[src/rtl/mem_port_arbiter.sv]
//============================================================================
// Module      : mem_port_arbiter
// Description : Shares the single external memory port of the CVP14 core
//               between four requesters (fetch, vld, vst, sst). Grants one
//               owner at a time and locks the port for a 1-16 beat burst
//               with sequential word addresses.
// Options     : ARB_ROUND_ROBIN_EN - round-robin arbitration when defined,
//               fixed priority fetch > vld > vst > sst otherwise.
// Revision    : 1.0 - initial release
//============================================================================
`default_nettype none

module mem_port_arbiter #(
  parameter int AW = 16,
  parameter int DW = 16,
  parameter int LW = 5
) (
  input  logic            Clk1,
  input  logic            Reset,
  input  logic [3:0]      req,
  input  logic [3:0]      req_wr,
  input  logic [4*LW-1:0] req_len,
  input  logic [4*AW-1:0] req_addr,
  input  logic [4*DW-1:0] req_wdata,
  output logic [3:0]      gnt,
  output logic [3:0]      beat,
  output logic [3:0]      done,
  output logic            rvalid,
  output logic [DW-1:0]   rdata,
  output logic            busy,
  output logic [AW-1:0]   Addr,
  output logic            RD,
  output logic            WR,
  output logic [DW-1:0]   DataOut,
  input  logic [DW-1:0]   DataIn
);

  localparam logic [1:0]    ST_IDLE  = 2'd0;
  localparam logic [1:0]    ST_XFER  = 2'd1;
  localparam logic [1:0]    ST_RECOV = 2'd2;
  localparam logic [LW-1:0] C_ONE    = LW'(1);
  localparam logic [LW-1:0] C_MAXLEN = LW'(16);

  logic [1:0]    state_q, state_d;
  logic [3:0]    gnt_q, gnt_d;
  logic [3:0]    beat_q, beat_d;
  logic [3:0]    done_q, done_d;
  logic          rvalid_q, rvalid_d;
  logic [DW-1:0] rdata_q, rdata_d;
  logic          busy_q, busy_d;
  logic [AW-1:0] addr_q, addr_d;
  logic          rd_q, rd_d;
  logic          wr_q, wr_d;
  logic [DW-1:0] dout_q, dout_d;
  logic [AW-1:0] base_q, base_d;
  logic [LW-1:0] cnt_q, cnt_d;
  logic [LW-1:0] len_q, len_d;
  logic [1:0]    own_q, own_d;

  logic          win_vld_w;
  logic [1:0]    win_idx_w;
  logic [3:0]    win_oh_w;
  logic [LW-1:0] win_len_raw_w;
  logic [LW-1:0] win_len_w;
  logic [LW-1:0] cnt_inc_w;

`ifdef ARB_ROUND_ROBIN_EN
  logic [1:0] rr_ptr_q, rr_ptr_d;

  // Round-robin winner: nearest requester after the last grant; the last
  // granted requester itself has lowest priority.
  always_comb begin
    win_vld_w = 1'b0;
    win_idx_w = 2'd0;
    for (int j = 4; j >= 1; j--) begin
      if (req[rr_ptr_q + 2'(j)]) begin
        win_vld_w = 1'b1;
        win_idx_w = rr_ptr_q + 2'(j);
      end
    end
  end

  // Pointer follows every grant so the next search starts one past it.
  always_comb begin
    rr_ptr_d = rr_ptr_q;
    if (state_q == ST_IDLE && win_vld_w) begin
      rr_ptr_d = win_idx_w;
    end
  end

  // Pointer resets to sst so that fetch is first in line.
  always_ff @(posedge Clk1 or posedge Reset) begin
    if (Reset) begin
      rr_ptr_q <= 2'd3;
    end else begin
      rr_ptr_q <= rr_ptr_d;
    end
  end
`else
  // Fixed priority winner: lowest requester index wins.
  always_comb begin
    win_vld_w = 1'b0;
    win_idx_w = 2'd0;
    for (int i = 3; i >= 0; i--) begin
      if (req[i]) begin
        win_vld_w = 1'b1;
        win_idx_w = 2'(i);
      end
    end
  end
`endif

  // Winner decode and burst length clamp (0 means 1, above 16 means 16).
  always_comb begin
    win_oh_w      = 4'b0001 << win_idx_w;
    win_len_raw_w = req_len[win_idx_w*LW +: LW];
    if (win_len_raw_w == '0) begin
      win_len_w = C_ONE;
    end else if (win_len_raw_w > C_MAXLEN) begin
      win_len_w = C_MAXLEN;
    end else begin
      win_len_w = win_len_raw_w;
    end
    cnt_inc_w = cnt_q + C_ONE;
  end

  // Burst sequencer: grant in IDLE, one beat per cycle in XFER, one
  // turnaround cycle in RECOV. Every output is computed here and registered.
  always_comb begin
    state_d  = state_q;
    gnt_d    = gnt_q;
    beat_d   = beat_q;
    done_d   = done_q;
    rvalid_d = 1'b0;
    rdata_d  = rdata_q;
    addr_d   = addr_q;
    rd_d     = rd_q;
    wr_d     = wr_q;
    dout_d   = dout_q;
    base_d   = base_q;
    cnt_d    = cnt_q;
    len_d    = len_q;
    own_d    = own_q;
    case (state_q)
      ST_IDLE: begin
        if (win_vld_w) begin
          state_d = ST_XFER;
          gnt_d   = win_oh_w;
          beat_d  = win_oh_w;
          done_d  = (win_len_w == C_ONE) ? win_oh_w : 4'b0000;
          addr_d  = req_addr[win_idx_w*AW +: AW];
          base_d  = req_addr[win_idx_w*AW +: AW];
          rd_d    = ~req_wr[win_idx_w];
          wr_d    = req_wr[win_idx_w];
          dout_d  = req_wdata[win_idx_w*DW +: DW];
          cnt_d   = '0;
          len_d   = win_len_w;
          own_d   = win_idx_w;
        end
      end
      ST_XFER: begin
        // Read data is captured on the edge that ends each read beat.
        rvalid_d = rd_q;
        if (rd_q) begin
          rdata_d = DataIn;
        end
        if (cnt_q < len_q - C_ONE) begin
          cnt_d  = cnt_inc_w;
          addr_d = base_q + AW'(cnt_inc_w);
          dout_d = req_wdata[own_q*DW +: DW];
          done_d = (cnt_inc_w == len_q - C_ONE) ? gnt_q : 4'b0000;
        end else begin
          state_d = ST_RECOV;
          gnt_d   = 4'b0000;
          beat_d  = 4'b0000;
          done_d  = 4'b0000;
          rd_d    = 1'b0;
          wr_d    = 1'b0;
        end
      end
      ST_RECOV: begin
        state_d = ST_IDLE;
      end
      default: begin
        state_d = ST_IDLE;
        gnt_d   = 4'b0000;
        beat_d  = 4'b0000;
        done_d  = 4'b0000;
        rd_d    = 1'b0;
        wr_d    = 1'b0;
      end
    endcase
    busy_d = (state_d != ST_IDLE);
  end

  // State and output registers; reset abandons any burst in progress.
  always_ff @(posedge Clk1 or posedge Reset) begin
    if (Reset) begin
      state_q  <= ST_IDLE;
      gnt_q    <= '0;
      beat_q   <= '0;
      done_q   <= '0;
      rvalid_q <= 1'b0;
      rdata_q  <= '0;
      busy_q   <= 1'b0;
      addr_q   <= '0;
      rd_q     <= 1'b0;
      wr_q     <= 1'b0;
      dout_q   <= '0;
      base_q   <= '0;
      cnt_q    <= '0;
      len_q    <= '0;
      own_q    <= '0;
    end else begin
      state_q  <= state_d;
      gnt_q    <= gnt_d;
      beat_q   <= beat_d;
      done_q   <= done_d;
      rvalid_q <= rvalid_d;
      rdata_q  <= rdata_d;
      busy_q   <= busy_d;
      addr_q   <= addr_d;
      rd_q     <= rd_d;
      wr_q     <= wr_d;
      dout_q   <= dout_d;
      base_q   <= base_d;
      cnt_q    <= cnt_d;
      len_q    <= len_d;
      own_q    <= own_d;
    end
  end

  assign gnt     = gnt_q;
  assign beat    = beat_q;
  assign done    = done_q;
  assign rvalid  = rvalid_q;
  assign rdata   = rdata_q;
  assign busy    = busy_q;
  assign Addr    = addr_q;
  assign RD      = rd_q;
  assign WR      = wr_q;
  assign DataOut = dout_q;

endmodule

`default_nettype wire

[config.mk]
export PLATFORM = asap7
export DESIGN_NAME = mem_port_arbiter
export DESIGN_NICKNAME = d
export VERILOG_FILES = /design/src/rtl/mem_port_arbiter.sv
export SDC_FILE = /design/constraint.sdc
export NUM_CORES = 1
export LEC_CHECK = 0
export ABC_CLOCK_PERIOD_IN_PS = 900
export BUFFER_PORTS_ARGS = -buffer_cell BUFx3_ASAP7_75t_R
export CAP_MARGIN = 20
export CORE_MARGIN = 1.2
export CORE_UTILIZATION = 25
export CORNER = WC
export CTS_CLUSTER_DIAMETER = 20
export DETAILED_ROUTE_END_ITERATION = 12
export PLACE_DENSITY = 0.55
export REMOVE_ABC_BUFFERS = 1
export SETUP_SLACK_MARGIN = 15.0
export SLEW_MARGIN = 10
export SYNTH_ARGS = -nofsm -noshare
export SYNTH_HDL_FRONTEND = slang
export SYNTH_SLANG_ARGS = --single-unit
[constraint.sdc]
# times in ps, capacitances in fF
create_clock -name Clk1 -period 900 [get_ports Clk1]
set_input_delay 90 -clock Clk1 [delete_from_list [all_inputs] [get_ports Clk1]]
set_output_delay 90 -clock Clk1 [all_outputs]
set_load 2 [all_outputs]
* After elaboration in Yosys (flattened, before gate mapping)
Cells that the tools add are included.
Storage, ports and cells: register bits after elaboration 90, bits of input ports 174
Cells by class: muxes and demuxes 38, magnitude comparators 3, multipliers 1, equality and inequality tests 7, add/sub/neg operators 3, bitwise gates (word level) 2, shifts and indexed selects 5, reductions and logical operators 9
Operator list (number):
- variable part select 64 x 7 -> 16 bit | 3
- two-way mux 16 bit | 4
- case mux 16 bit (2 select lines) | 2
- two-way mux 4 bit | 6
- case mux 4 bit (3 select lines) | 2
- two-way mux 5 bit | 4
- variable part select 20 x 6 -> 5 bit | 1
- adder 16 x 5 -> 16 bit | 1
- two-way mux 2 bit | 6
- case mux 5 bit (2 select lines) | 1
- two-way mux 1 bit | 9
- != test 2 bit, second input constant | 3
- case mux 1 bit (3 select lines) | 2
- AND reduction 2 bit | 3
- AND reduction 3 bit | 2
- adder 5 x 1 -> 5 bit, second input constant | 1
- equality test 5 x 1 -> 1 bit, second input constant | 1
- equality test 5 bit | 1
- greater-than comparator 5 bit, second input constant | 1
- logical NOT 5 bit | 1
- less-than comparator 5 bit | 1
- multiplier 2 x 3 -> 5 bit, second input constant | 1
- subtractor 5 x 1 -> 5 bit, second input constant | 1
- case mux 2 bit (2 select lines) | 1
- other kinds (8) | 10

* Depth between registers and ports, before layout
Gate-level depths: netlist (run 1).
depth after elaboration 13, mapped depth 12

* Worst setup path before layout (run 1)
Ideal clock, no wire load.
path type register -> register, from register cnt_q[0], to register addr_q[8], in the netlist Addr[8], slack 306.3 ps, arrival time 559.6 ps, cell stages (with the launch flop) 12, required time 865.8 ps, buffers on the path 2, period minus slack after synthesis 593.7 ps, cells stage by stage DFFASRHQNx1 > BUFx4f > XOR2x2 > FAx1 > FAx1 > NAND2x1 > AOI221x1 > OAI21x1 > BUFx6f > NOR3x1 > XNOR2x2 > AO21x2
On the way: cells in the longest elaborated chain, start to end 4, elaborated cells on any way between the ends 7
RTL lines:
- start: declaration | RTL line 56 | logic [LW-1:0] cnt_q, cnt_d;
- start signal: assignment | RTL line 227 | cnt_q <= cnt_d;
- adder 5 x 1 -> 5 bit | RTL line 124 | cnt_inc_w = cnt_q + C_ONE;
- adder 16 x 5 -> 16 bit | RTL line 169 | addr_d = base_q + AW'(cnt_inc_w);
- two-way mux 16 bit | RTL line 167 | if (cnt_q < len_q - C_ONE) begin
- case mux 16 bit (2 select lines) | RTL line 144 | case (state_q)
- end signal: assignment | RTL line 222 | addr_q <= addr_d;
- end: declaration | RTL line 51 | logic [AW-1:0] addr_q, addr_d;
Parallel ways exist; a longest one is shown, timed or not. The select of a mux whose other input is x is not followed. A chain may end at the register's enable or synchronous reset.

* Worst setup path in the final report (run 1)
from register state_q[1], to register addr_q[1], in the netlist Addr[1]
On the way: cells in the longest elaborated chain, start to end 3, elaborated cells on any way between the ends 7
RTL lines:
- start: declaration | RTL line 44 | logic [1:0] state_q, state_d;
- start signal: assignment | RTL line 215 | state_q <= state_d;
- equality test 2 x 1 -> 1 bit or logical NOT 2 bit (tied branches) | RTL line 144
- != test 2 bit (no source line) or nonzero test 2 bit (tied branches)
- AND reduction 3 bit (no source line)
Parallel ways exist; a longest one is shown, timed or not.

==> flow_metrics.tcl, run 1 <==
set metrics [dict create \
    outcome "completed" \
    final-max-slew-violation-count 0 \
    finalHoldViolations 0 \
    ys_ff_latch 90 \
    synth_top_area_cell "DFFASRHQNx1" \
    layout.nets 1304 \
    cts-buffers-inserted 9 \
    crit_required_ps 963 \
    cts_setup_buffers 0 \
    fin_worst_skew_ps 7.94 \
    cts_root_buf "BUFx4" \
    power.density_nw_per_um2 5650 \
    die_area_um2 520 \
    peakVddDrop_mv 1.52 \
    insertion_delay_ps 98 \
    cts_tree "done" \
    worstMarginPinSlew_ps 304 \
    syn_to_final_growth_pct 24.5 \
    drc 0 \
    report.final.setup_viol 0 \
    endpoint_kind "flop" \
    worst-setup-path-type "reg -> reg" \
    grt_overflow 0 \
    async_flop_share 1.00 \
    cp-start-kind "flop" \
    leakage_nw 1320 \
    hold_buffers 0 \
    die_x_um 22.8 \
    dieHeight_um 22.8 \
    synth_cells 856 \
    ys_types 41 \
    whs_ps 17.3 \
    core_area_um2 406 \
    grt_pass1_vias 8354 \
    grt_pass1_wl_um 4710 \
    yosys.area.top_type_share 0.328 \
    hp-class "in -> reg" \
    yosysSeqAreaShare 0.328 \
    ys_top_cells_by_area "DFFASRHQNx1, AO21x1, AND3x1" \
    cap_viol_max_count 0 \
    synth_ff_type "DFFASRHQNx1" \
    post_drt_wl_per_cell_um 2.50 \
    dp_hpwl_um 2340 \
    cts.sinks 90 \
    drt_first_pass_iters 4 \
    place_inst 1265 \
    wl_um 3200 \
    maxClockFrequency_mhz 1400 \
    grt_max_degree 77 \
    vias 8984 \
    final_antenna_net_count 0 \
    cp.arrival_ps 776 \
    place_ws_ps 194 \
    final_util 0.319 \
    port_buffers 237 \
    timing.final.crit_share 0.792 \
    via_per_inst 7.01 \
    h-tree-depth 3 \
    yosys_warnings 1 \
    rows 74 \
    path_clk_slew_ps 44 \
    cp_max_fo 40 \
    ios 238 \
    ctsResizeCount 0 \
    total_power_uw 731 \
    rsz0062_at_grt "no" \
    drt_iter0_drc 166 \
    avgSynthCellArea_um2 0.121 \
    period_needed_ps 713 \
    stdcell_count 1281 \
    synth_area_um2 104 \
    cts.path.max_buffers 2 \
    num_antenna_cells 0 \
    gp_congestion 0.530 \
    drive_gt1_frac 0.412 \
    track_usage 0.0729 \
    max_slew_margin 0.0500 \
    start_util 0.256 \
    setup_slack_ps 187 \
]
[metal layers]
| metal | up-vias | routed length, µm | track usage |
|---|---|---|---|
| M3 | 495 | 1430 | 0.139 |
| M5 | 0 | 117 | 0.0191 |
| M2 | 4960 | 1270 | 0.162 |
| M7 | - | 0 | 0 |
| M4 | 110 | 382 | 0.0376 |
| M1 | 3419 | - | - |
| M6 | 0 | 0 | 0 |
[sequential cells by signal, indices dropped and copies added (netlist names)]
register  count
Addr         16
DataOut      16
RD            1
WR            1
base_q       16
beat          4
busy          1
cnt_q         5
done          4
len_q         5
own_q         2
rdata        16
rvalid        1
state_q       2
[worst paths after layout]
| path | slack (ps) | depth (start not counted) | endpoint | startpoint |
|---|---|---|---|---|
| max | 187 | 7 | Addr[1] | state_q[1] |
| min | 17 | 2 | rdata[2] | DataIn[2] |
| max reg2reg | 187 | 7 | Addr[1] | state_q[1] |
| min reg2reg | 82 | 1 | beat[2] | beat[2] |
| max in group asynchronous | 626 | 3 | base_q[13] | Reset |
| min in group asynchronous | 18 | 2 | rdata[12] | Reset |
[cell usage after synthesis, types with 2 or more instances]
cell type    number
AND2x2           25
AND3x1           87
AND4x1            4
AO21x1          138
AO21x2            3
AO221x1          21
AO22x1            7
AOI21x1          10
AOI221x1          4
BUFx2            67
BUFx3             4
BUFx4f            2
BUFx6f            5
DFFASRHQNx1      90
FAx1              2
INVx1           114
MAJx2             2
NAND2x1          32
NOR2x1           22
OA211x2          59
OA21x2           64
OA22x2            2
OAI21x1          14
OAI22x1           4
OR2x2            21
OR3x1            10
OR4x1            11
XNOR2x1           2
XNOR2x2          11
XOR2x2            8
[power by group]
part           internal (mW)  switching (mW)
clock network         0.0210          0.0322
logic                  0.261           0.229
registers              0.159          0.0286
[critical path, stage by stage (launching register included)]
cell	delay [ps]
DFFASRHQNx1	139
AND2x2	111
OA221x2	79
OAI21x1	21
AND3x4	103
INVx3	91
OA211x2	93
AOI21x1	20
[stage by stage]
step / cell area (µm²) / TNS [ps]
2_1_floorplan: 102 / -2407
3_3_place_gp: 128 / 0
3_5_place_dp: 128 / 0
4_1_cts: 129 / 0
5_1_grt: 129 / 0
6_report: 129 / 0
[cells in the final DEF (no fill, tap or decap), types with 3 or more instances in the layout]
cell | netlist | routed
BUFx4 | 0 | 9
BUFx5 | 0 | 3
AO22x1 | 7 | 7
OAI22x1 | 4 | 4
BUFx3 | 4 | 239
OA21x2 | 64 | 64
AO21x2 | 3 | 3
DFFASRHQNx1 | 90 | 90
AND3x1 | 87 | 87
TIEHIx1 | 1 | 90
XNOR2x2 | 11 | 11
AND2x2 | 25 | 25
NOR2x1 | 22 | 22
XOR2x2 | 8 | 8
OR4x1 | 11 | 11
OR2x2 | 21 | 21
OAI21x1 | 14 | 14
OR3x1 | 10 | 10
AO221x1 | 21 | 21
NAND2x1 | 32 | 32
AOI221x1 | 4 | 4
AND4x1 | 4 | 4
AOI21x1 | 10 | 10
OA211x2 | 59 | 59
INVx3 | 1 | 4
AO21x1 | 138 | 138
INVx1 | 114 | 113
BUFx2 | 67 | 10
[cell families (layout without fill, tap and decap cells)]
logic type                 after synthesis  in the layout  share of synthesized area
other                                    1             90                   0.000421
AOI/OAI and AO/OA                      331            331                      0.338
and+or+nand+nor                        216            216                      0.187
buffers and inverters                  193            381                      0.108
adders and majority gates                4              4                    0.00645
DFF                                     90             90                      0.328
xor gates and xnor gates                21             21                     0.0327
[cell type report]
| type | instances | area (µm²) |
|---|---|---|
| timing repair buffer | 250 | 21.8 |
| fill | 2019 | 276 |
| sequential | 90 | 34.1 |
| tie | 90 | 3.94 |
| clock inverter | 4 | 0.306 |
| tap | 148 | 4.32 |
| inverter | 115 | 5.10 |
| multi-input combinational | 572 | 58.6 |
| clock buffer | 12 | 1.27 |
No activity file was read; power rests on OpenSTA's default activity.
==> run 2: changes to the inputs <==
--- a/config.mk
+++ b/config.mk
@@ -5,7 +5,8 @@
 export SDC_FILE = /design/constraint.sdc
 export NUM_CORES = 1
 export LEC_CHECK = 0
-export ABC_CLOCK_PERIOD_IN_PS = 900
+export ABC_AREA = 1
+export ABC_CLOCK_PERIOD_IN_PS = 640
 export BUFFER_PORTS_ARGS = -buffer_cell BUFx3_ASAP7_75t_R
 export CAP_MARGIN = 20
 export CORE_MARGIN = 1.2
@@ -13,7 +14,7 @@
 export CORNER = WC
 export CTS_CLUSTER_DIAMETER = 20
 export DETAILED_ROUTE_END_ITERATION = 12
-export PLACE_DENSITY = 0.55
+export PLACE_DENSITY = 0.56
 export REMOVE_ABC_BUFFERS = 1
 export SETUP_SLACK_MARGIN = 15.0
 export SLEW_MARGIN = 10
==> constraint.sdc (replaced) <==
# times in ps, capacitances in fF
create_clock -name Clk1 -period 640 [get_ports Clk1]
set_input_delay 64 -clock Clk1 [delete_from_list [all_inputs] [get_ports Clk1]]
set_output_delay 64 -clock Clk1 [all_outputs]
set_load 2 [all_outputs]
==> flow_metrics.tcl, run 2 <==
set metrics [dict create \
    num_antenna_cells 0 \
    synth.most_common_cell "NAND2x1" \
    synth_top_area_cell "DFFASRHQNx1" \
    synth_area_um2 106 \
    place_ws_ps 27.1 \
    die_area_um2 530 \
    die_x_um 23.0 \
    whs_ps 15.9 \
    cpPeakStageDelay_ps 103 \
    drive_gt1_frac 0.325 \
    total_power_uw 984 \
    yosys_warnings 1 \
    ys_ff_latch 90 \
    critical_path.cell_chain "BUFx2, NAND2x1, AND2x2, FAx1, FAx1, AOI211x1, NOR2x1, AND2x2, NOR2x1, OR3x1, AOI21x1" \
    wl_um 3150 \
    dp_hpwl_um 2410 \
    grt_pass1_vias 8494 \
    report.final.setup_viol 0 \
    h-tree-depth 3 \
    cp.arrival_ps 685 \
    critical_path_buf_inv_count 1 \
    worstMarginPinSlew_ps 216 \
    cts-buffers-inserted 9 \
    cp_top_family "simple AND/OR/NAND/NOR gates" \
    final-max-slew-violation-count 0 \
    drt_iter0_drc 170 \
    cap_viol_max_count 0 \
    post_drt_wl_per_cell_um 2.29 \
    rows 75 \
    layout_common_cells "BUFx3, NAND2x1, INVx1" \
    finalSetupTns_ps 0 \
    worst-setup-path-type "reg -> reg" \
    power.density_nw_per_um2 7200 \
    leakage_nw 1370 \
    stdcell_count 1375 \
    cts.sinks 90 \
    hp-class "in -> reg" \
    stdcell_area_um2 137 \
    fin_worst_skew_ps 11.0 \
    placed_area_um2 133 \
    yosysSeqAreaShare 0.321 \
    outcome "completed" \
    ios 238 \
    gp_congestion 0.525 \
    finalHoldViolations 0 \
    crit_required_ps 716 \
    maxClockFrequency_mhz 1640 \
    cts.path.max_buffers 2 \
    ys_types 31 \
    place_inst 1339 \
    cts_root_buf "BUFx4" \
    grt_pass1_wl_um 4700 \
    port_buffers 237 \
    async_flop_share 1.00 \
    max_slew_margin 0.325 \
    drc 0 \
    layout.nets 1396 \
    avgSynthCellArea_um2 0.119 \
    cp-start-kind "flop" \
    insertion_delay_ps 104 \
    via_per_inst 6.64 \
    synthTopCellsByCount "NAND2x1, INVx1, AO21x1" \
    yosys.area.top_type_share 0.321 \
    drt_first_pass_iters 3 \
    setup_slack_ps 31.2 \
    cts_tree "done" \
    timing.final.crit_share 0.951 \
    vias 9131 \
    period_needed_ps 609 \
    syn_to_final_growth_pct 28.4 \
    core_area_um2 417 \
    dieHeight_um 23.0 \
    peakVddDrop_mv 2.14 \
    crit_path_top_delay_cell "DFFASRHQNx1" \
    endpoint_kind "flop" \
    synth_cells 896 \
    ys_top_cells_by_area "DFFASRHQNx1, NAND2x1, AO21x1" \
    final_common_cell "BUFx3" \
    final_antenna_net_count 0 \
    path_clk_slew_ps 51 \
    start_util 0.255 \
    cp_max_fo 6 \
    track_usage 0.0704 \
    grt_overflow 0 \
    rsz0062_at_grt "yes" \
    final_util 0.328 \
    synth_ff_type "DFFASRHQNx1" \
    grt_max_degree 53 \
]
[run 2: cell count changes after synthesis, sizes merged, moves of 39 or more]
cell   before  now
OA211      59    1
OAI21      14   53
AOI21      10   53
AND3       88   46
NOR2       22   73
NAND2      32  136
[run 2: final timing paths]
check | depth (start not counted) | end | slack, ps | startpoint
max in group asynchronous | 4 | rdata[2] | 436 | Reset
setup / recovery | 11 | Addr[6] | 31 | cnt_q[0]
setup reg to reg | 11 | Addr[6] | 31 | cnt_q[0]
min in group asynchronous | 3 | base_q[9] | 24 | Reset
hold reg to reg | 1 | len_q[4] | 89 | len_q[4]
hold / removal | 3 | beat[3] | 16 | req[3]
[run 2: cell type report]
cell class / count / area (µm²)
multi-input cells: 619 / 61.7
clock buffers: 10 / 1.12
inverters: 124 / 5.64
clock inverters: 6 / 1.09
repair buffers: 286 / 24.6
fillers: 2055 / 280
well taps: 150 / 4.37
tie cells: 90 / 3.94
flip-flops and latches: 90 / 34.1
[run 2: timing repair]
item	in CTS	in global routing
hold endpoints to repair	27	8
hold buffers	9	8
endpoints found under the setup margin	0	5
setup buffers	0	3
gates resized for setup	0	0
[run 2: report_power, final]
group          switching (mW)  internal, mW
Clock                  0.0537        0.0306
Combinational           0.356         0.298
Sequential             0.0313         0.213
[run 2: cell families (layout without fill, tap and decap cells)]
| kind of cell | after synthesis | in the layout | share of synthesized area |
|---|---|---|---|
| AOI/OAI and AO/OA | 296 | 296 | 0.291 |
| other | 1 | 90 | 0.000411 |
| buffers and inverters | 186 | 426 | 0.0992 |
| adders and majority gates | 4 | 4 | 0.00630 |
| xor gates and xnor gates | 12 | 12 | 0.0181 |
| DFF | 90 | 90 | 0.321 |
| and+or+nand+nor | 307 | 307 | 0.265 |
[run 2: per-layer routing]
metal / GRT usage / vias to the layer above / wire length, µm
M3: 0.129 / 480 / 1390
M4: 0.0299 / 154 / 303
M7: 0 / - / 0
M1: - / 3496 / -
M6: 0 / 0 / 0
M5: 0.0270 / 0 / 176
M2: 0.160 / 5001 / 1280
[run 2: worst register-to-register path, stage delays in order (launching register included)]
cell,delay (ps)
DFFASRHQNx1,103
BUFx2,52
NAND2x1,29
AND2x2,37
FAx1,47
FAx1,64
AOI211x1,66
NOR2x1,48
AND2x2,53
NOR2x1,19
OR3x1,46
AOI21x1,19
